--- config.mk ---
export PLATFORM = ihp-sg13g2
export DESIGN_NAME = ib_mul_sweep
export DESIGN_NICKNAME = d
export VERILOG_FILES = /design/src/rtl/ib_mul_pkg.sv /design/src/rtl/ib_mul_ref_seq.sv /design/src/rtl/ib_mul_sweep.sv
export SDC_FILE = /design/constraint.sdc
export NUM_CORES = 1
export LEC_CHECK = 0
export BUFFER_PORTS_ARGS = -buffer_cell sg13g2_buf_2
export CAP_MARGIN = 0
export CORE_ASPECT_RATIO = 0.6
export CORE_MARGIN = 18
export CORE_UTILIZATION = 55
export CTS_BUF_LIST = sg13g2_buf_8 sg13g2_buf_16
export DETAILED_ROUTE_END_ITERATION = 16
export GPL_TIMING_DRIVEN = 0
export PLACE_DENSITY = 0.77
export SLEW_MARGIN = 10
export SYNTH_ARGS = -nofsm -noshare
export SYNTH_HDL_FRONTEND = slang
export SYNTH_SLANG_ARGS = --single-unit
--- constraint.sdc ---
create_clock -name i_clk -period 3.24 [get_ports i_clk]
set_input_delay 0.648 -clock i_clk [delete_from_list [all_inputs] [get_ports i_clk]]
set_output_delay 0.648 -clock i_clk [all_outputs]
set_load 0.03 [all_outputs]
--- src/rtl/ib_mul_pkg.sv ---
// rtl/ib_mul_pkg.sv - shared constants, FSM encoding and helpers for the ib_mul sweeper
package ib_mul_pkg;

    localparam int IB_W      = 8;
    localparam int IB_W2     = 2 * IB_W;
    localparam int IB_SETTLE = 2;

    typedef enum logic [2:0] {
        ST_IDLE  = 3'd0,
        ST_APPLY = 3'd1,
        ST_WAIT  = 3'd2,
        ST_CHECK = 3'd3,
        ST_DONE  = 3'd4
    } sweep_state_t;

    // WAIT must cover both the multiplier settle time and the reference latency.
    function automatic int wait_cycles(input int settle, input int w);
        return (settle > w) ? settle : w;
    endfunction

endpackage

--- src/rtl/ib_mul_ref_seq.sv ---
// rtl/ib_mul_ref_seq.sv - sequential shift-add reference multiplier, W cycles per product
module ib_mul_ref_seq
    import ib_mul_pkg::*;
#(
    parameter int W = IB_W
) (
    input  logic             i_clk,
    input  logic             i_nrst,
    input  logic             i_load,
    input  logic [W-1:0]     i_a,
    input  logic [W-1:0]     i_b,
    output logic [2*W-1:0]   o_p,
    output logic             o_done
);

    localparam int CW = $clog2(W + 1);

    logic [2*W-1:0] acc_q, acc_d;
    logic [2*W-1:0] mcand_q, mcand_d;
    logic [W-1:0]   mplier_q, mplier_d;
    logic [CW-1:0]  cnt_q, cnt_d;

    // The load cycle already consumes multiplier bit 0, so W-1 further steps follow.
    always_comb begin
        acc_d    = acc_q;
        mcand_d  = mcand_q;
        mplier_d = mplier_q;
        cnt_d    = cnt_q;
        if (i_load) begin
            acc_d    = i_b[0] ? {{W{1'b0}}, i_a} : '0;
            mcand_d  = {{(W-1){1'b0}}, i_a, 1'b0};
            mplier_d = i_b >> 1;
            cnt_d    = CW'(W - 1);
        end else if (cnt_q != '0) begin
            if (mplier_q[0]) begin
                acc_d = acc_q + mcand_q;
            end
            mcand_d  = mcand_q << 1;
            mplier_d = mplier_q >> 1;
            cnt_d    = cnt_q - CW'(1);
        end
    end

    always_ff @(posedge i_clk) begin
        if (!i_nrst) begin
            acc_q    <= '0;
            mcand_q  <= '0;
            mplier_q <= '0;
            cnt_q    <= '0;
        end else begin
            acc_q    <= acc_d;
            mcand_q  <= mcand_d;
            mplier_q <= mplier_d;
            cnt_q    <= cnt_d;
        end
    end

    assign o_p    = acc_q;
    assign o_done = (cnt_q == '0);

endmodule

--- src/rtl/ib_mul_sweep.sv ---
// rtl/ib_mul_sweep.sv - exhaustive operand sweeper and product checker for ib_mul multipliers
module ib_mul_sweep
    import ib_mul_pkg::*;
#(
    parameter int W      = IB_W,
    parameter int SETTLE = IB_SETTLE
) (
    input  logic             i_clk,
    input  logic             i_nrst,
    input  logic             i_start,
    output logic [W-1:0]     o_a,
    output logic [W-1:0]     o_b,
    input  logic [2*W-1:0]   i_c,
    output logic             o_busy,
    output logic             o_done,
    output logic             o_pass,
    output logic [W-1:0]     o_fail_a,
    output logic [W-1:0]     o_fail_b,
    output logic [2*W-1:0]   o_fail_c
);

    localparam int W2 = 2 * W;
    localparam int M  = wait_cycles(SETTLE, W);
    localparam int SW = (M > 1) ? $clog2(M) : 1;

    sweep_state_t state_q, state_d;

    logic [W-1:0]  a_q, a_d, b_q, b_d;
    logic [W-1:0]  oa_q, oa_d, ob_q, ob_d;
    logic [W-1:0]  fa_q, fa_d, fb_q, fb_d;
    logic [W2-1:0] c_q, c_d, fc_q, fc_d;
    logic [SW-1:0] cnt_q, cnt_d;
    logic          pass_q, pass_d;

    logic [W2-1:0] ref_p;
    logic          ref_done;
    logic          ref_load;
    logic          sample;
    logic          clear;
    logic          wait_exit;
    logic          mismatch;
    logic          last_pair;

    ib_mul_ref_seq #(.W(W)) u_ref (
        .i_clk  (i_clk),
        .i_nrst (i_nrst),
        .i_load (ref_load),
        .i_a    (a_q),
        .i_b    (b_q),
        .o_p    (ref_p),
        .o_done (ref_done)
    );

    assign wait_exit = (cnt_q == '0) && ref_done;
    assign mismatch  = (c_q != ref_p);
    assign last_pair = (&a_q) && (&b_q);

    always_ff @(posedge i_clk) begin
        if (!i_nrst) begin
            state_q <= ST_IDLE;
        end else begin
            state_q <= state_d;
        end
    end

    always_comb begin
        state_d = state_q;
        unique case (state_q)
            ST_IDLE, ST_DONE: if (i_start) state_d = ST_APPLY;
            ST_APPLY:         state_d = ST_WAIT;
            ST_WAIT:          if (wait_exit) state_d = ST_CHECK;
            ST_CHECK:         state_d = (mismatch || last_pair) ? ST_DONE : ST_APPLY;
            default:          state_d = ST_IDLE;
        endcase
    end

    always_comb begin
        o_busy   = 1'b0;
        o_done   = 1'b0;
        ref_load = 1'b0;
        sample   = 1'b0;
        clear    = 1'b0;
        unique case (state_q)
            ST_IDLE:  clear = i_start;
            ST_APPLY: begin o_busy = 1'b1; ref_load = 1'b1; end
            ST_WAIT:  begin o_busy = 1'b1; sample = wait_exit; end
            ST_CHECK: o_busy = 1'b1;
            ST_DONE:  begin o_done = 1'b1; clear = i_start; end
            default:  ;
        endcase
    end

    always_comb begin
        a_d    = a_q;
        b_d    = b_q;
        oa_d   = oa_q;
        ob_d   = ob_q;
        fa_d   = fa_q;
        fb_d   = fb_q;
        fc_d   = fc_q;
        c_d    = c_q;
        cnt_d  = cnt_q;
        pass_d = pass_q;
        if (clear) begin
            a_d    = '0;
            b_d    = '0;
            fa_d   = '0;
            fb_d   = '0;
            fc_d   = '0;
            pass_d = 1'b0;
        end
        if (state_q == ST_APPLY) begin
            oa_d  = a_q;
            ob_d  = b_q;
            cnt_d = SW'(M - 1);
        end
        if (state_q == ST_WAIT && cnt_q != '0) begin
            cnt_d = cnt_q - SW'(1);
        end
        if (sample) begin
            c_d = i_c;
        end
        // B is the inner loop; A advances only when B wraps.
        if (state_q == ST_CHECK) begin
            if (mismatch) begin
                fa_d   = a_q;
                fb_d   = b_q;
                fc_d   = c_q;
                pass_d = 1'b0;
            end else if (last_pair) begin
                pass_d = 1'b1;
            end else begin
                b_d = b_q + W'(1);
                if (&b_q) begin
                    a_d = a_q + W'(1);
                end
            end
        end
    end

    always_ff @(posedge i_clk) begin
        if (!i_nrst) begin
            a_q    <= '0;
            b_q    <= '0;
            oa_q   <= '0;
            ob_q   <= '0;
            fa_q   <= '0;
            fb_q   <= '0;
            fc_q   <= '0;
            c_q    <= '0;
            cnt_q  <= '0;
            pass_q <= 1'b0;
        end else begin
            a_q    <= a_d;
            b_q    <= b_d;
            oa_q   <= oa_d;
            ob_q   <= ob_d;
            fa_q   <= fa_d;
            fb_q   <= fb_d;
            fc_q   <= fc_d;
            c_q    <= c_d;
            cnt_q  <= cnt_d;
            pass_q <= pass_d;
        end
    end

    assign o_a      = oa_q;
    assign o_b      = ob_q;
    assign o_pass   = pass_q;
    assign o_fail_a = fa_q;
    assign o_fail_b = fb_q;
    assign o_fail_c = fc_q;

endmodule

--- ihp-sg13g2_excerpts/config.mk ---
# Excerpt of ihp-sg13g2/config.mk
# The design's config.mk overrides what is set with ?=.
export DONT_USE_CELLS += \
sg13g2_lgcp_1 \
sg13g2_sighold \
sg13g2_slgcp_1 \
sg13g2_dfrbp_2
export IO_PLACER_V ?= Metal2
export IO_PLACER_H ?= Metal3
export MIN_ROUTING_LAYER    ?= Metal2
export MAX_ROUTING_LAYER    ?= Metal5
--- ihp-sg13g2_excerpts/tech.lef ---
# Excerpt of ihp-sg13g2/lef/sg13g2_tech.lef
LAYER Metal1
  TYPE ROUTING ;
  DIRECTION HORIZONTAL ;
  PITCH 0.42 ;
  WIDTH 0.16 ;
END Metal1
LAYER Metal2
  TYPE ROUTING ;
  DIRECTION VERTICAL ;
  PITCH 0.48 ;
  WIDTH 0.20 ;
END Metal2
LAYER Metal3
  TYPE ROUTING ;
  DIRECTION HORIZONTAL ;
  PITCH 0.42 ;
  WIDTH 0.20 ;
END Metal3
LAYER Metal4
  TYPE ROUTING ;
  DIRECTION VERTICAL ;
  PITCH 0.48 ;
  WIDTH 0.20 ;
END Metal4
LAYER Metal5
  TYPE ROUTING ;
  DIRECTION HORIZONTAL ;
  PITCH 0.42 ;
  WIDTH 0.20 ;
END Metal5
# Excerpt of ihp-sg13g2/lef/sg13g2_stdcell.lef
SITE CoreSite
  CLASS CORE ;
  SIZE 0.48 BY 3.78 ;
END CoreSite
--- ihp-sg13g2_excerpts/setRC.tcl ---
# Excerpt of ihp-sg13g2/setRC.tcl
# Resistance in kohm and capacitance in pF, per um of wire. Final timing uses extracted values instead.
set_layer_rc -layer Metal2 -resistance 2.53519E-03 -capacitance 1.69121E-04
set_layer_rc -layer Metal3 -resistance 1.54329E-03 -capacitance 1.82832E-04
set_layer_rc -layer Metal4 -resistance 6.31424E-04 -capacitance 1.66454E-04
set_layer_rc -layer Metal5 -resistance 6.84051E-04 -capacitance 8.57431E-05
set_wire_rc -signal -resistance 2.07259E-03 -capacitance 1.73072E-04
set_wire_rc -clock -resistance 2.48603E-03 -capacitance 1.44812E-04
--- ihp-sg13g2_excerpts/cells.lib ---
/* Parts of the Liberty data used for synthesis and timing (excerpt, values as in the source). It
   holds, for a selection of cell families, the type with the most instances after synthesis of run
   1. It also covers part of the worst setup path after synthesis of run 1. Delay tables are given
   for some arcs of that path, cut to the rows and columns near its slews and loads. Where several
   tables fit an arc's edges, the slowest sets its delay; tables that set no delay on this path are
   left out. Everything else is left out. */
/* ihp-sg13g2/lib/sg13g2_stdcell_typ_1p20V_25C.lib */
library (sg13g2_stdcell_typ_1p20V_25C) {
  delay_model : table_lookup;
  capacitive_load_unit (1,pf);
  leakage_power_unit : "1pW";
  time_unit : "1ns";
  voltage_unit : "1V";
  input_threshold_pct_fall : 50;
  input_threshold_pct_rise : 50;
  nom_temperature : 25;
  nom_voltage : 1.2;
  output_threshold_pct_fall : 50;
  output_threshold_pct_rise : 50;
  slew_lower_threshold_pct_fall : 20;
  slew_lower_threshold_pct_rise : 20;
  slew_upper_threshold_pct_fall : 80;
  slew_upper_threshold_pct_rise : 80;
  operating_conditions (sg13g2_stdcell_typ_1p20V_25C) {
    process : 1;
    temperature : 25;
    voltage : 1.2;
  }
  lu_table_template (TIMING_DELAY_7x7ds1) {
    variable_1 : input_net_transition;
    variable_2 : total_output_net_capacitance;
  }
  cell (sg13g2_a21oi_1) {
    area : 9.072;
    cell_leakage_power : 114.477;
    pin (Y) {
      direction : "output";
      function : "!((A1*A2)+B1)";
    }
    pin (A1) {
      direction : "input";
      capacitance : 0.00301392;
      rise_capacitance : 0.00298592;
      fall_capacitance : 0.00304192;
    }
    pin (A2) {
      direction : "input";
      capacitance : 0.00304949;
      rise_capacitance : 0.00309582;
      fall_capacitance : 0.00300316;
    }
    pin (B1) {
      direction : "input";
      capacitance : 0.00287829;
      rise_capacitance : 0.0029488;
      fall_capacitance : 0.00280779;
    }
  }
  cell (sg13g2_a221oi_1) {
    area : 14.5152;
    pin (Y) {
      direction : "output";
      function : "!((A1*A2)+(B1*B2)+C1)";
      timing () {
        related_pin : "A2";
        timing_sense : negative_unate;
        timing_type : combinational;
        when : "(A1 * B1 * !B2 * !C1)";
        cell_rise (TIMING_DELAY_7x7ds1) {
          index_1 ("0.0186, 0.0966, 0.174");
          index_2 ("0.001, 0.0234");
          values ( \
            "0.118621, 0.318279", \
            "0.148888, 0.349803", \
            "0.16945, 0.373222" \
          );
        }
      }
    }
    pin (A1) {
      direction : "input";
      capacitance : 0.00296655;
      rise_capacitance : 0.00294125;
      fall_capacitance : 0.00299185;
    }
    pin (A2) {
      direction : "input";
      capacitance : 0.00300247;
      rise_capacitance : 0.00305076;
      fall_capacitance : 0.00295419;
    }
    pin (B1) {
      direction : "input";
      capacitance : 0.00292453;
      rise_capacitance : 0.00291621;
      fall_capacitance : 0.00293285;
    }
    pin (B2) {
      direction : "input";
      capacitance : 0.00302059;
      rise_capacitance : 0.00308525;
      fall_capacitance : 0.00295594;
    }
    pin (C1) {
      direction : "input";
      capacitance : 0.0028559;
      rise_capacitance : 0.00293337;
      fall_capacitance : 0.00277843;
    }
  }
  cell (sg13g2_buf_1) {
    area : 7.2576;
    cell_leakage_power : 110.317;
    pin (X) {
      direction : "output";
      function : "A";
    }
    pin (A) {
      direction : "input";
      capacitance : 0.00226339;
      rise_capacitance : 0.00229273;
      fall_capacitance : 0.00223405;
    }
  }
  cell (sg13g2_buf_4) {
    area : 14.5152;
    pin (X) {
      direction : "output";
      function : "A";
      timing () {
        related_pin : "A";
        timing_sense : positive_unate;
        timing_type : combinational;
        cell_fall (TIMING_DELAY_7x7ds1) {
          index_1 ("0.0186, 0.0966, 0.174");
          index_2 ("0.001, 0.0936, 0.156");
          values ( \
            "0.0624446, 0.126646, 0.162059", \
            "0.0998451, 0.165055, 0.200625", \
            "0.124525, 0.191821, 0.227359" \
          );
        }
      }
    }
    pin (A) {
      direction : "input";
      capacitance : 0.00370215;
      rise_capacitance : 0.0038592;
      fall_capacitance : 0.00354511;
    }
  }
  cell (sg13g2_dfrbpq_1) {
    area : 48.9888;
    cell_leakage_power : 510.516;
    pin (Q) {
      direction : "output";
      function : "IQ";
      timing () {
        related_pin : "CLK";
        timing_sense : non_unate;
        timing_type : rising_edge;
        cell_rise (TIMING_DELAY_7x7ds1) {
          index_1 ("0.0186, 0.0966");
          index_2 ("0.001, 0.0234");
          values ( \
            "0.156312, 0.221556", \
            "0.193883, 0.259702" \
          );
        }
      }
    }
    pin (CLK) {
      direction : "input";
      capacitance : 0.00276968;
      rise_capacitance : 0.00296935;
      fall_capacitance : 0.00253673;
    }
    pin (D) {
      direction : "input";
      capacitance : 0.00141962;
      rise_capacitance : 0.00140953;
      fall_capacitance : 0.00142972;
    }
    pin (RESET_B) {
      direction : "input";
      capacitance : 0.00508666;
      rise_capacitance : 0.00509659;
      fall_capacitance : 0.00507838;
    }
    ff (IQ,IQN) {
      clear : "RESET_B'";
      clocked_on : "CLK";
      next_state : "D";
    }
  }
  cell (sg13g2_nand2_1) {
    area : 7.2576;
    cell_leakage_power : 81.2456;
    pin (Y) {
      direction : "output";
      function : "!(A*B)";
    }
    pin (A) {
      direction : "input";
      capacitance : 0.00288593;
      rise_capacitance : 0.00292764;
      fall_capacitance : 0.00284422;
    }
    pin (B) {
      direction : "input";
      capacitance : 0.00297812;
      rise_capacitance : 0.00309603;
      fall_capacitance : 0.0028602;
    }
  }
  cell (sg13g2_nand4_1) {
    area : 10.8864;
    pin (Y) {
      direction : "output";
      function : "!(A*B*C*D)";
      timing () {
        related_pin : "D";
        timing_sense : negative_unate;
        timing_type : combinational;
        cell_fall (TIMING_DELAY_7x7ds1) {
          index_1 ("0.0186, 0.0966, 0.174");
          index_2 ("0.001, 0.0234");
          values ( \
            "0.0829563, 0.26089", \
            "0.108794, 0.289985", \
            "0.1265, 0.313436" \
          );
        }
      }
    }
    pin (A) {
      direction : "input";
      capacitance : 0.00287103;
      rise_capacitance : 0.00290247;
      fall_capacitance : 0.00283958;
    }
    pin (B) {
      direction : "input";
      capacitance : 0.00301034;
      rise_capacitance : 0.00310698;
      fall_capacitance : 0.00291369;
    }
    pin (C) {
      direction : "input";
      capacitance : 0.00302907;
      rise_capacitance : 0.00313842;
      fall_capacitance : 0.00291972;
    }
    pin (D) {
      direction : "input";
      capacitance : 0.00299934;
      rise_capacitance : 0.00312127;
      fall_capacitance : 0.00287742;
    }
  }
  cell (sg13g2_nor2_1) {
    area : 7.2576;
    cell_leakage_power : 82.9235;
    pin (Y) {
      direction : "output";
      function : "!(A+B)";
    }
    pin (A) {
      direction : "input";
      capacitance : 0.00304068;
      rise_capacitance : 0.00301218;
      fall_capacitance : 0.00306918;
    }
    pin (B) {
      direction : "input";
      capacitance : 0.00291906;
      rise_capacitance : 0.00299277;
      fall_capacitance : 0.00284534;
    }
  }
  cell (sg13g2_or2_1) {
    area : 9.072;
    pin (X) {
      direction : "output";
      function : "(A+B)";
      timing () {
        related_pin : "B";
        timing_sense : positive_unate;
        timing_type : combinational;
        cell_fall (TIMING_DELAY_7x7ds1) {
          index_1 ("0.0186, 0.0966");
          index_2 ("0.001, 0.0234");
          values ( \
            "0.0860163, 0.150795", \
            "0.117977, 0.183621" \
          );
        }
      }
    }
    pin (A) {
      direction : "input";
      capacitance : 0.00246875;
      rise_capacitance : 0.0024593;
      fall_capacitance : 0.00247819;
    }
    pin (B) {
      direction : "input";
      capacitance : 0.00229712;
      rise_capacitance : 0.00234896;
      fall_capacitance : 0.00224527;
    }
  }
  cell (sg13g2_xnor2_1) {
    area : 14.5152;
    pin (Y) {
      direction : "output";
      function : "!(A^B)";
      timing () {
        related_pin : "B";
        timing_sense : positive_unate;
        timing_type : combinational;
        when : "A";
        cell_rise (TIMING_DELAY_7x7ds1) {
          index_1 ("0.0186, 0.0966");
          index_2 ("0.001, 0.0234, 0.039");
          values ( \
            "0.0680719, 0.134896, 0.177704", \
            "0.100331, 0.168662, 0.211868" \
          );
        }
      }
    }
    pin (A) {
      direction : "input";
      capacitance : 0.00562179;
      rise_capacitance : 0.00565498;
      fall_capacitance : 0.0055886;
    }
    pin (B) {
      direction : "input";
      capacitance : 0.00508831;
      rise_capacitance : 0.00510961;
      fall_capacitance : 0.00506701;
    }
  }
}
== The excerpt's cells in the synthesized netlist of run 1 ==
Cells by type
  nand2_1: number 130, area 943.5 sq um
  dfrbpq_1: number 129, area 6319.6 sq um
  a21oi_1: number 86, area 780.2 sq um
  buf_1: number 51, area 370.1 sq um
  nor2_1: number 42, area 304.8 sq um
  xnor2_1: number 32, area 464.5 sq um
  a221oi_1: number 12, area 174.2 sq um
  nand4_1: number 10, area 108.9 sq um
  or2_1: number 6, area 54.4 sq um
  buf_4: number 3, area 43.5 sq um
  types not in the excerpt (23): number 254, area 2631.3 sq um
  all cells: number 755, area 12195.0 sq um

== Worst setup path after synthesis of run 1, arc by arc ==
No wires, ideal clock.
Launch
  path kind: register to register
  clock arrival at the launching flip-flop: 0.0000 ns
Arcs
  dfrbpq_1: arc CLK to Q, edges rise to rise, input slew 0.0000 ns, fanout 1, load 0.0087 pF, arc delay 0.1698 ns
  buf_8: arc A to X, edges rise to rise, input slew 0.0467 ns, fanout 7, load 0.0258 pF, arc delay 0.0793 ns
  xnor2_1: arc B to Y, edges rise to rise, input slew 0.0276 ns, fanout 1, load 0.0031 pF, arc delay 0.0781 ns
  nand4_1: arc D to Y, edges rise to fall, input slew 0.0595 ns, fanout 1, load 0.0058 pF, arc delay 0.1352 ns
  nor4_2: arc A to Y, edges fall to rise, input slew 0.1058 ns, fanout 4, load 0.0109 pF, arc delay 0.1980 ns
  and2_1: arc A to X, edges rise to rise, input slew 0.1586 ns, fanout 1, load 0.0087 pF, arc delay 0.1396 ns
  buf_8: arc A to X, edges rise to rise, input slew 0.0525 ns, fanout 7, load 0.0241 pF, arc delay 0.0814 ns
  nand4_1: arc D to Y, edges rise to fall, input slew 0.0270 ns, fanout 1, load 0.0036 pF, arc delay 0.1060 ns
  buf_4: arc A to X, edges fall to fall, input slew 0.0878 ns, fanout 7, load 0.0196 pF, arc delay 0.1087 ns
  or2_1: arc B to X, edges fall to fall, input slew 0.0321 ns, fanout 1, load 0.0036 pF, arc delay 0.0989 ns
  buf_4: arc A to X, edges fall to fall, input slew 0.0320 ns, fanout 8, load 0.0276 pF, arc delay 0.0874 ns
  nand2_2: arc B to Y, edges fall to rise, input slew 0.0361 ns, fanout 6, load 0.0194 pF, arc delay 0.0582 ns
  o21ai_1: arc B1 to Y, edges rise to fall, input slew 0.0696 ns, fanout 1, load 0.0030 pF, arc delay 0.0535 ns
  a221oi_1: arc A2 to Y, edges fall to rise, input slew 0.0424 ns, fanout 1, load 0.0030 pF, arc delay 0.1457 ns
  nor2_1: arc B to Y, edges rise to fall, input slew 0.1097 ns, fanout 1, load 0.0014 pF, arc delay 0.0467 ns
At the end point
  arrival time: 1.5864 ns
  data required time: 3.1162 ns
  path slack: 1.5299 ns

==> results.yml, run 1 <==
outcome:
  outcome: "finished, violations left"
  violations: "fanout limit"
global_routing:
  grt_pass1_vias: 6046
  grt_pass1_wl_um: 41500
  grt_usage_pct: 10.4
  overflow: 0
  grt_max_degree: 17
  antenna_found_initial: 0
synthesis:
  yosysTopAreaCell: "dfrbpq_1"
  syn_inst: 755
  synthFlopType: "dfrbpq_1"
  yosysWarnings: 1
  synth.avg_cell_area_um2: 16.2
  yosys-top-cells-area: "dfrbpq_1 52%, nand2_1 7.7%, a21oi_1 6.4%"
  synth_area_um2: 12200
  yosysTopAreaCellShare_pct: 51.8
  synth_cell_type_count: 33
  synth-seq-cells: 129
  synth_most_common_cell: "nand2_1"
  netlist_top_cells_count: "130 x nand2_1, 129 x dfrbpq_1, 86 x a21oi_1"
  yosysSeqAreaShare_pct: 51.8
flow_run:
  drv_cap: 0
clock_network:
  cts_max_level: 5
  cts_tree: "done"
  cts_max_path_buffers: 3
  cts_setup_buffers: 0
  cts_hold_buf: 0
  cts_made_buffers: 49
  clkTransAtPathRegs_ns: 0.02
  post_cts_resized: 0
  insertion_delay_ns: 0.37
  cts.sinks: 129
  root_buffer: "buf_8"
power:
  swShare_pct: 20.5
  power.share.clock_pct: 41.9
  static-leakage-power_uw: 0.490
  p_seq_share_pct: 46.3
  p_per_area_nw_per_um2: 316
  switchingPower_uw: 1010
  vdd_drop_max_uv: 5570
  p_int_uw: 3910
  p_comb_share_pct: 11.8
  total_power_uw: 4910
die:
  ios: 70
  taps: 0
  die_x_um: 228
  fp.dieH_um: 151
  coreArea_um2: 21800
  rows: 30
  dieArea_um2: 34500
  initial_utilization_pct: 56.0
placement:
  dpl.hpwl_um: 20300
  port_buffers: 68
  dpl_cell_area_um2: 14000
  gp_congestion: 0.487
route:
  drcViolationCount: 0
  wirelength_um: 26500
  drt_iter0_markers: 286
  via_per_inst: 5.72
  metal2_length_um: 12000
  vias: 5943
  wl_metal3_um: 13500
  ant_nets: 0
  first_pass_iters: 4
  post_drt_wl_per_cell_um: 25.5
  wl_metal4_um: 895
timing:
  rsz0062_at_grt: "no"
  finalHoldViolCount: 0
  slew_headroom_pct: 85.5
  min_period_ns: 2.14
  finalMaxSlewViolations: 0
  final.setup.tns_ns: 0
  hold_ws_ns: 0.301
  timing.final.crit_share_pct: 66.1
  skew_ns: 0.00790
  fmax_mhz: 467
  setup_viol: 0
  tightest_slew_ns: 0.364
  drv_fanout: 1
min_path:
  whs_path_depth: 2
  min_from: "o_a[6]$_SDFFE_PN0P_"
  min_path_type: "reg -> reg"
  min_to: "o_a[6]$_SDFFE_PN0P_"
worst_setup_path:
  arrival_ns: 2.39
  rr_startpoint: "u_ref.o_p[4]$_SDFFE_PN0P_"
  startpoint_type: "flip-flop"
  end_kind: "flip-flop"
  critical_path_class: "reg -> reg"
  r2r_cells: 11
  ff2ff_setup_slack_ns: 1.10
  cp_max_fo: 8
  timing.rr.end: "o_fail_b[3]$_SDFF_PN0_"
  required_ns: 3.48
layout:
  syn2layout_area_growth_pct: 27.3
  nNetsFinal: 1059
  final_area_um2: 15500
  insertedDiodeCount: 0
  drive_gt1_share_pct: 12.8
[layout by cell type, fill, tap and decap left out, types with 2 or more instances in the layout]
| cell type | synthesis | layout |
|---|---|---|
| a221oi_1 | 12 | 12 |
| a21oi_1 | 86 | 86 |
| buf_1 | 51 | 89 |
| xor2_1 | 8 | 8 |
| and2_1 | 23 | 23 |
| nand2b_1 | 21 | 21 |
| nand4_1 | 10 | 10 |
| buf_16 | 0 | 16 |
| a21o_1 | 4 | 4 |
| buf_4 | 3 | 3 |
| tiehi | 1 | 129 |
| buf_8 | 5 | 38 |
| nand3_1 | 16 | 16 |
| nand2_1 | 130 | 130 |
| buf_2 | 4 | 72 |
| o21ai_1 | 32 | 32 |
| nor2b_1 | 8 | 8 |
| a22oi_1 | 37 | 37 |
| inv_1 | 39 | 40 |
| mux2_1 | 20 | 20 |
| xnor2_1 | 32 | 32 |
| nand3b_1 | 5 | 5 |
| or2_1 | 6 | 6 |
| dfrbpq_1 | 129 | 129 |
| nor3_1 | 14 | 14 |
| and3_1 | 5 | 5 |
| nor2_1 | 42 | 42 |
| or3_1 | 4 | 4 |
| nand2_2 | 2 | 2 |
| or4_1 | 2 | 2 |
[cell type report]
class / count / area (µm²)
Tie cell: 129 / 936
Buffer: 63 / 568
Clock buffer: 49 / 1500
Inverter: 39 / 212
Fill cell: 1005 / 6250
Timing Repair Buffer: 106 / 893
Multi-Input combinational cell: 523 / 5090
Sequential cell: 129 / 6320
Clock inverter: 1 / 5.44
[layer usage]
metal	part of all wire [%]	up-vias	track usage [%]
Metal2	45	2704	22.8
Metal3	51	149	19.0
Metal1	-	3086	-
Metal4	3.4	4	0
Metal5	0.14	-	0
[worst max-delay path: stages, from the launching register on]
cell and delay (ns):
dfrbpq_1 0.24, xnor2_1 0.13, nand4_1 0.17, nor4_2 0.29, nor2_1 0.19, nor2_1 0.08, buf_1 0.13, buf_1 0.21
buf_1 0.16, buf_1 0.23, a22oi_1 0.14, inv_1 0.06
[state kept, by name, summed over array words and instances (netlist names)]
register        count
u_ref.cnt_q         4
o_pass              1
o_fail_b            8
o_b                 8
o_a                 8
c_q                16
state_q             3
cnt_q               3
a_q                 8
u_ref.o_p          16
u_ref.mplier_q      7
o_fail_c           16
u_ref.mcand_q      15
o_fail_a            8
b_q                 8
[per-stage QoR]
stage / instances / worst slack (ns) / utilization [%]
after floorplan: 883 / 1.53 / -
after global placement: 951 / 1.28 / 63.1
after detailed placement: 989 / 1.07 / 64.4
after CTS: 1039 / 1.12 / 71.3
after global routing: 1039 / 0.930 / 71.3
final: 1039 / 1.10 / 71.3
[power by group through the flow]
stage / Combinational, µW / Clock (µW) / Sequential (µW)
finish: 581 / 2060 / 2270
global route: 629 / 2160 / 2280
CTS: 566 / 2070 / 2270
detailed placement: 563 / 0 / 2290
global placement: 509 / 0 / 2290
floorplan: 377 / 0 / 2280
[worst max-delay path by stage]
stage	start	to	depth (start not counted)	slack, ns
6_report	u_ref.o_p[4]$_SDFFE_PN0P_	o_fail_b[3]$_SDFF_PN0_	11	1.10
5_1_grt	u_ref.o_p[6]$_SDFFE_PN0P_	o_fail_b[3]$_SDFF_PN0_	11	0.93
4_1_cts	u_ref.o_p[6]$_SDFFE_PN0P_	o_fail_b[3]$_SDFF_PN0_	11	1.12
3_5_place_dp	i_start	o_fail_b[3]$_SDFF_PN0_	10	1.07
3_3_place_gp	u_ref.o_p[7]$_SDFFE_PN0P_	a_q[1]$_SDFF_PN0_	13	1.28
2_1_floorplan	u_ref.o_p[8]$_SDFFE_PN0P_	a_q[1]$_SDFF_PN0_	14	1.53
[cell families after synthesis]
logic type / after synthesis / share of synthesized area (%)
compound gates: 171 / 13.9
xor+xnor: 40 / 4.76
buf+inv: 102 / 6.40
flops: 129 / 51.8
mux: 20 / 2.98
other cells: 1 / 0.0595
simple gates: 292 / 20.1
Power figures use the tool's default switching activity.
==> inputs of run 2 (changes only) <==
- CORE_UTILIZATION: 55 -> 53
- PLACE_DENSITY: 0.77 -> 0.78
- clock period: 3.24 -> 1.79 ns (I/O delays scaled with it)
==> run 2 against run 1 <==
The run ends with fanout limit, setup timing unresolved; wire length is 5.2% higher; power is 83% higher; via count is 1.4% higher; core utilization is 1.0 points higher; worst setup slack worse by 1.1 ns; global-route usage is 0.12 points higher; sequential share of layout area is 1.0 points lower; die area is 3.0% higher; clock power is 81% higher; hold slack worse by 0.14 ns; non-clock buffer count is 29 higher; cell area is 3.2% higher; critical path type unchanged; critical endpoint is now a_q[3]$_SDFF_PN0_; highest routed layer is now Metal4.
==> results.yml, run 2 (synthesis gave the netlist of run 1 again) <==
clock_network:
  cts.sinks: 129
  insertion_delay_ns: 0.37
  root_buffer: "buf_8"
  cts_tree: "done"
  clkTransAtPathRegs_ns: 0.02
  cts_made_buffers: 49
  cts_hold_buf: 0
  cts_max_path_buffers: 3
  cts_max_level: 5
power:
  p_seq_share_pct: 45.9
  vdd_drop_max_uv: 12300
  static-leakage-power_uw: 0.498
  p_int_uw: 7140
  switchingPower_uw: 1860
  p_comb_share_pct: 12.7
  power.share.clock_pct: 41.4
  p_per_area_nw_per_um2: 562
  swShare_pct: 20.7
timing:
  drv_fanout: 1
  hold_ws_ns: 0.158
  skew_ns: 0.00838
  tightest_slew_ns: 0.348
  timing.final.crit_share_pct: 101
  fmax_mhz: 554
  rsz0062_at_grt: "yes"
  finalHoldViolCount: 0
  worst_slack_ns: -0.0163
  slew_headroom_pct: 86.1
  setup_viol: 2
  final.setup.tns_ns: -0.0315
  min_period_ns: 1.81
  finalMaxSlewViolations: 0
global_routing:
  grt_max_degree: 17
  grt_pass1_wl_um: 43200
  grt_pass1_vias: 6259
  grt_usage_pct: 10.5
  overflow: 0
  antenna_found_initial: 0
die:
  coreArea_um2: 22200
  initial_utilization_pct: 55.1
  fp.dieH_um: 154
  rows: 30
  taps: 0
  die_x_um: 232
  ios: 70
  dieArea_um2: 35600
route:
  wl_metal4_um: 899
  wirelength_um: 27800
  post_drt_wl_per_cell_um: 26.1
  via_per_inst: 5.64
  wl_metal3_um: 14100
  ant_nets: 0
  first_pass_iters: 5
  drt_iter0_markers: 359
  drcViolationCount: 0
  vias: 6024
  metal2_length_um: 12800
  top_layer: "Metal4"
worst_setup_path:
  cp_max_fo: 6
  required_ns: 2.03
  cp_slowest_stage_delay_ns: 0.23
  cp_slowest_cell: "dfrbpq_2"
  cpMostUsedCell: "nand4_1"
  r2r_cells: 11
  rr_startpoint: "u_ref.o_p[3]$_SDFFE_PN0P_"
  ff2ff_setup_slack_ns: -0.02
  path_cells: "xnor2_1 -> nand4_1 -> nor4_2 -> and2_2 -> nand4_1 -> buf_4 -> or2_2 -> nand2_2 -> o21ai_1 -> a221oi_1 -> nor2_1"
  cp_num_buf_inv: 1
  startpoint_type: "flip-flop"
  path_depth: 11
  arrival_ns: 2.04
  crit_end: "a_q[3]$_SDFF_PN0_"
  startpoint: "u_ref.o_p[3]$_SDFFE_PN0P_"
  timing.rr.end: "a_q[3]$_SDFF_PN0_"
  end_kind: "flip-flop"
  cp_top_family: "simple AND/OR/NAND/NOR gates"
  critical_path_class: "reg -> reg"
layout:
  multi_input_area_um2: 5190
  nNetsFinal: 1088
  drive_gt1_share_pct: 18.2
  seq_area_um2: 6360
  syn2layout_area_growth_pct: 31.4
  n_fill_cell: 976
  insertedDiodeCount: 0
  mostFrequentLayoutCells: "129 x nand2_1, 129 x tiehi, 108 x dfrbpq_1"
flow_run:
  drv_cap: 0
outcome:
  violations: "fanout limit, setup timing"
  outcome: "finished, violations left"
placement:
  port_buffers: 68
  gp_congestion: 0.504
  dpl.hpwl_um: 20200
min_path:
  whs_path_depth: 3
  min_path_type: "in -> reg"
[run 2: routing by layer]
| layer | up-vias | track usage (%) |
|---|---|---|
| Metal4 | 0 | 0.273 |
| Metal1 | 3141 | - |
| Metal3 | 140 | 19.2 |
| Metal2 | 2743 | 22.9 |
| Metal5 | - | 0 |
[run 2: worst min-delay path, stage by stage]
cell	delay, ns
buf_2	0.06
nand2_1	0.03
a21oi_1	0.05
[run 2: through the flow]
step	power [µW]	cells	area, µm²	setup slack (ns)	util (%)
global placement	5060	951	13700	-0.164	62.0
CTS	8930	1059	15800	-0.112	71.2
detailed placement	5150	989	14000	-0.298	63.3
global route	9290	1068	16000	-0.157	72.4
floorplan	4810	883	13100	0.0799	-
finish	9000	1068	16000	-0.0163	72.4
[run 2: what timing repair did]
action | 4_1_cts | 5_1_grt
pin swaps | 15 | 20
setup buffers | 22 | 16
endpoints found under the setup margin | 38 | 64
gates resized for setup | 26 | 54
[run 2: worst min path at each step]
stage                                    from                         to  slack [ns]
global placement          o_a[1]$_SDFFE_PN0P_        o_a[1]$_SDFFE_PN0P_        0.29
finish                                 i_c[8]        c_q[8]$_SDFFE_PN0P_        0.16
CTS                                    i_c[1]        c_q[1]$_SDFFE_PN0P_        0.14
global route                           i_c[0]        c_q[0]$_SDFFE_PN0P_        0.11
floorplan           u_ref.o_p[0]$_SDFFE_PN0P_  u_ref.o_p[0]$_SDFFE_PN0P_        0.28
detailed placement        o_b[6]$_SDFFE_PN0P_        o_b[6]$_SDFFE_PN0P_        0.29
[run 2: area by class of cell]
| cell class | count | share of cell area (%) |
|---|---|---|
| Multi-Input combinational cell | 523 | 32.3 |
| Clock inverter | 1 | 0.0340 |
| Inverter | 39 | 1.35 |
| Buffer | 56 | 3.12 |
| Tie cell | 129 | 5.84 |
| Clock buffer | 49 | 9.38 |
| Timing Repair Buffer | 142 | 8.26 |
| Sequential cell | 129 | 39.7 |
[run 2: power by group through the flow]
| stage | Clock [µW] | Sequential [µW] | Combinational, µW |
|---|---|---|---|
| after floorplan | 0 | 4130 | 682 |
| after global placement | 0 | 4140 | 919 |
| after detailed placement | 0 | 4140 | 1010 |
| after CTS | 3740 | 4120 | 1070 |
| after global routing | 3910 | 4140 | 1240 |
| final | 3730 | 4140 | 1140 |
==> inputs of run 3 (changes only) <==
- PLACE_DENSITY: 0.78 -> 0.77
- SLEW_MARGIN: 10 -> 20
==> run 3 against run 2 <==
The run ends with fanout limit unresolved; wire length is 2.9% lower; hold slack better by 0.0051 ns; core utilization is 0.20 points lower; register-to-register slack better by 0.02 ns; global-route usage is 0.41 points lower; via count is 1.2% lower; cell area is 0.27% lower; clock power hardly changed; critical path depth is 1 higher; critical path type unchanged.
==> results.yml, run 3 (synthesis gave the netlist of run 1 again) <==
power:
  switchingPower_uw: 1870
  static-leakage-power_uw: 0.496
  p_comb_share_pct: 12.8
  p_seq_share_pct: 45.7
  p_int_uw: 7170
  vdd_drop_max_uv: 14700
  power.share.clock_pct: 41.5
  p_per_area_nw_per_um2: 566
  swShare_pct: 20.7
global_routing:
  grt_usage_pct: 10.1
  grt_pass1_vias: 6079
  antenna_found_initial: 0
  grt_max_degree: 17
  overflow: 0
  grt_pass1_wl_um: 41600
worst_setup_path:
  arrival_ns: 2.04
  rr_startpoint: "u_ref.o_p[2]$_SDFFE_PN0P_"
  startpoint: "u_ref.o_p[2]$_SDFFE_PN0P_"
  end_kind: "flip-flop"
  critical_path_class: "reg -> reg"
  required_ns: 2.04
  cp_slowest_cell: "dfrbpq_2"
  ff2ff_setup_slack_ns: 0.003
  cp_max_fo: 4
  path_cells: "buf_8 -> a22oi_1 -> o21ai_1 -> nand4_1 -> a21o_1 -> a22oi_1 -> or2_1 -> a221oi_1 -> buf_1 -> o21ai_1 -> nand3_1 -> mux2_1"
  cp_top_family: "compound AO/OA/AOI/OAI gates"
  startpoint_type: "flip-flop"
  timing.rr.end: "u_ref.o_p[15]$_SDFFE_PN0P_"
  r2r_cells: 12
  cp_slowest_stage_delay_ns: 0.21
  cp_num_buf_inv: 2
  path_depth: 12
clock_network:
  cts_made_buffers: 49
  cts_max_path_buffers: 3
  cts.sinks: 129
  cts_max_level: 5
  root_buffer: "buf_8"
  cts_tree: "done"
  clkTransAtPathRegs_ns: 0.03
  cts_hold_buf: 0
  insertion_delay_ns: 0.37
layout:
  nNetsFinal: 1093
  mostFrequentLayoutCells: "129 x nand2_1, 129 x tiehi, 104 x dfrbpq_1"
  final_area_um2: 16000
  n_fill_cell: 990
  insertedDiodeCount: 0
  syn2layout_area_growth_pct: 31.1
  drive_gt1_share_pct: 17.7
outcome:
  violations: "fanout limit"
  outcome: "finished, violations left"
min_path:
  whs_path_depth: 3
  min_to: "c_q[9]$_SDFFE_PN0P_"
  min_from: "i_c[9]"
  min_path_type: "in -> reg"
placement:
  dpl_cell_area_um2: 14000
  port_buffers: 68
  dpl.hpwl_um: 20400
  gp_congestion: 0.503
timing:
  rsz0062_at_grt: "yes"
  finalHoldViolCount: 0
  skew_ns: 0.00790
  setup_viol: 0
  timing.final.crit_share_pct: 99.8
  drv_fanout: 1
  final.setup.tns_ns: 0
  finalMaxSlewViolations: 0
  tightest_slew_ns: 0.374
  slew_headroom_pct: 85.1
  min_period_ns: 1.79
  fmax_mhz: 560
flow_run:
  drv_cap: 0
route:
  wl_metal3_um: 13800
  post_drt_wl_per_cell_um: 25.2
  drt_iter0_markers: 290
  via_per_inst: 5.55
  wirelength_um: 27000
  metal2_length_um: 12500
  wl_metal4_um: 637
  first_pass_iters: 5
  drcViolationCount: 0
  ant_nets: 0
  vias: 5953
die:
  dieArea_um2: 35600
  ios: 70
  coreArea_um2: 22200
  fp.dieH_um: 154
  initial_utilization_pct: 55.1
  taps: 0
  rows: 30
  die_x_um: 232
## run 3: cell types whose count changed in the layout (fill, tap and decap cells not counted), sizes merged
cell,delta
buf,+5
## run 3: worst register-to-register path, stage by stage, from the launching register on
cell      delay [ns]
dfrbpq_2        0.21
buf_8           0.08
a22oi_1         0.12
o21ai_1         0.13
nand4_1         0.14
a21o_1          0.17
a22oi_1         0.11
or2_1           0.11
a221oi_1        0.11
buf_1           0.11
o21ai_1         0.09
nand3_1         0.13
mux2_1          0.15
## run 3: what timing repair did
action,in CTS,in global routing
pin swaps,12,25
gates resized for setup,25,46
setup buffers,17,26
setup endpoints to repair,39,56
cloned,0,0
## run 3: how the worst max path moves through the flow
stage	to	slack, ns
floorplan	a_q[1]$_SDFF_PN0_	0.08
global route	u_ref.o_p[15]$_SDFFE_PN0P_	-0.09
detailed placement	o_fail_c[14]$_SDFF_PN0_	-0.27
finish	u_ref.o_p[15]$_SDFFE_PN0P_	0.003
CTS	a_q[2]$_SDFF_PN0_	-0.08
global placement	a_q[2]$_SDFF_PN0_	-0.17
## run 3: metrics by stage
stage	worst slack (ns)	hold WS (ns)	power, µW	util, %	instances
2_1_floorplan	0.0799	0.281	4810	-	883
3_3_place_gp	-0.175	0.290	5060	62.0	951
4_1_cts	-0.0790	0.139	8960	71.1	1054
6_report	0.00320	0.163	9040	72.2	1073
5_1_grt	-0.0877	0.138	9300	72.2	1073
3_5_place_dp	-0.273	0.294	5150	63.3	989
## run 3: cell type report
cell class                      count  area [µm²]  share of cell area [%]
Buffer                             54         445                    2.78
Clock buffer                       49        1500                    9.41
Clock inverter                      1        5.44                  0.0340
Inverter                           39         214                    1.34
Multi-Input combinational cell    523        5150                    32.2
Sequential cell                   129        6360                    39.8
Tie cell                          129         936                    5.86
Timing Repair Buffer              149        1370                    8.57
## run 3: metal layers
layer   vias to the layer above  track usage [%]  share of wire, %
Metal1                     3159                -                 -
Metal2                     2660             21.8                46
Metal3                      132             18.6                51
Metal4                        2            0.298               2.4
Metal5                        -                0             0.026
## run 3: power groups by stage
stage	logic [µW]	registers, µW	clock network, µW
floorplan	682	4130	0
global placement	918	4140	0
detailed placement	1010	4140	0
CTS	1090	4120	3750
global route	1260	4140	3900
finish	1160	4130	3750
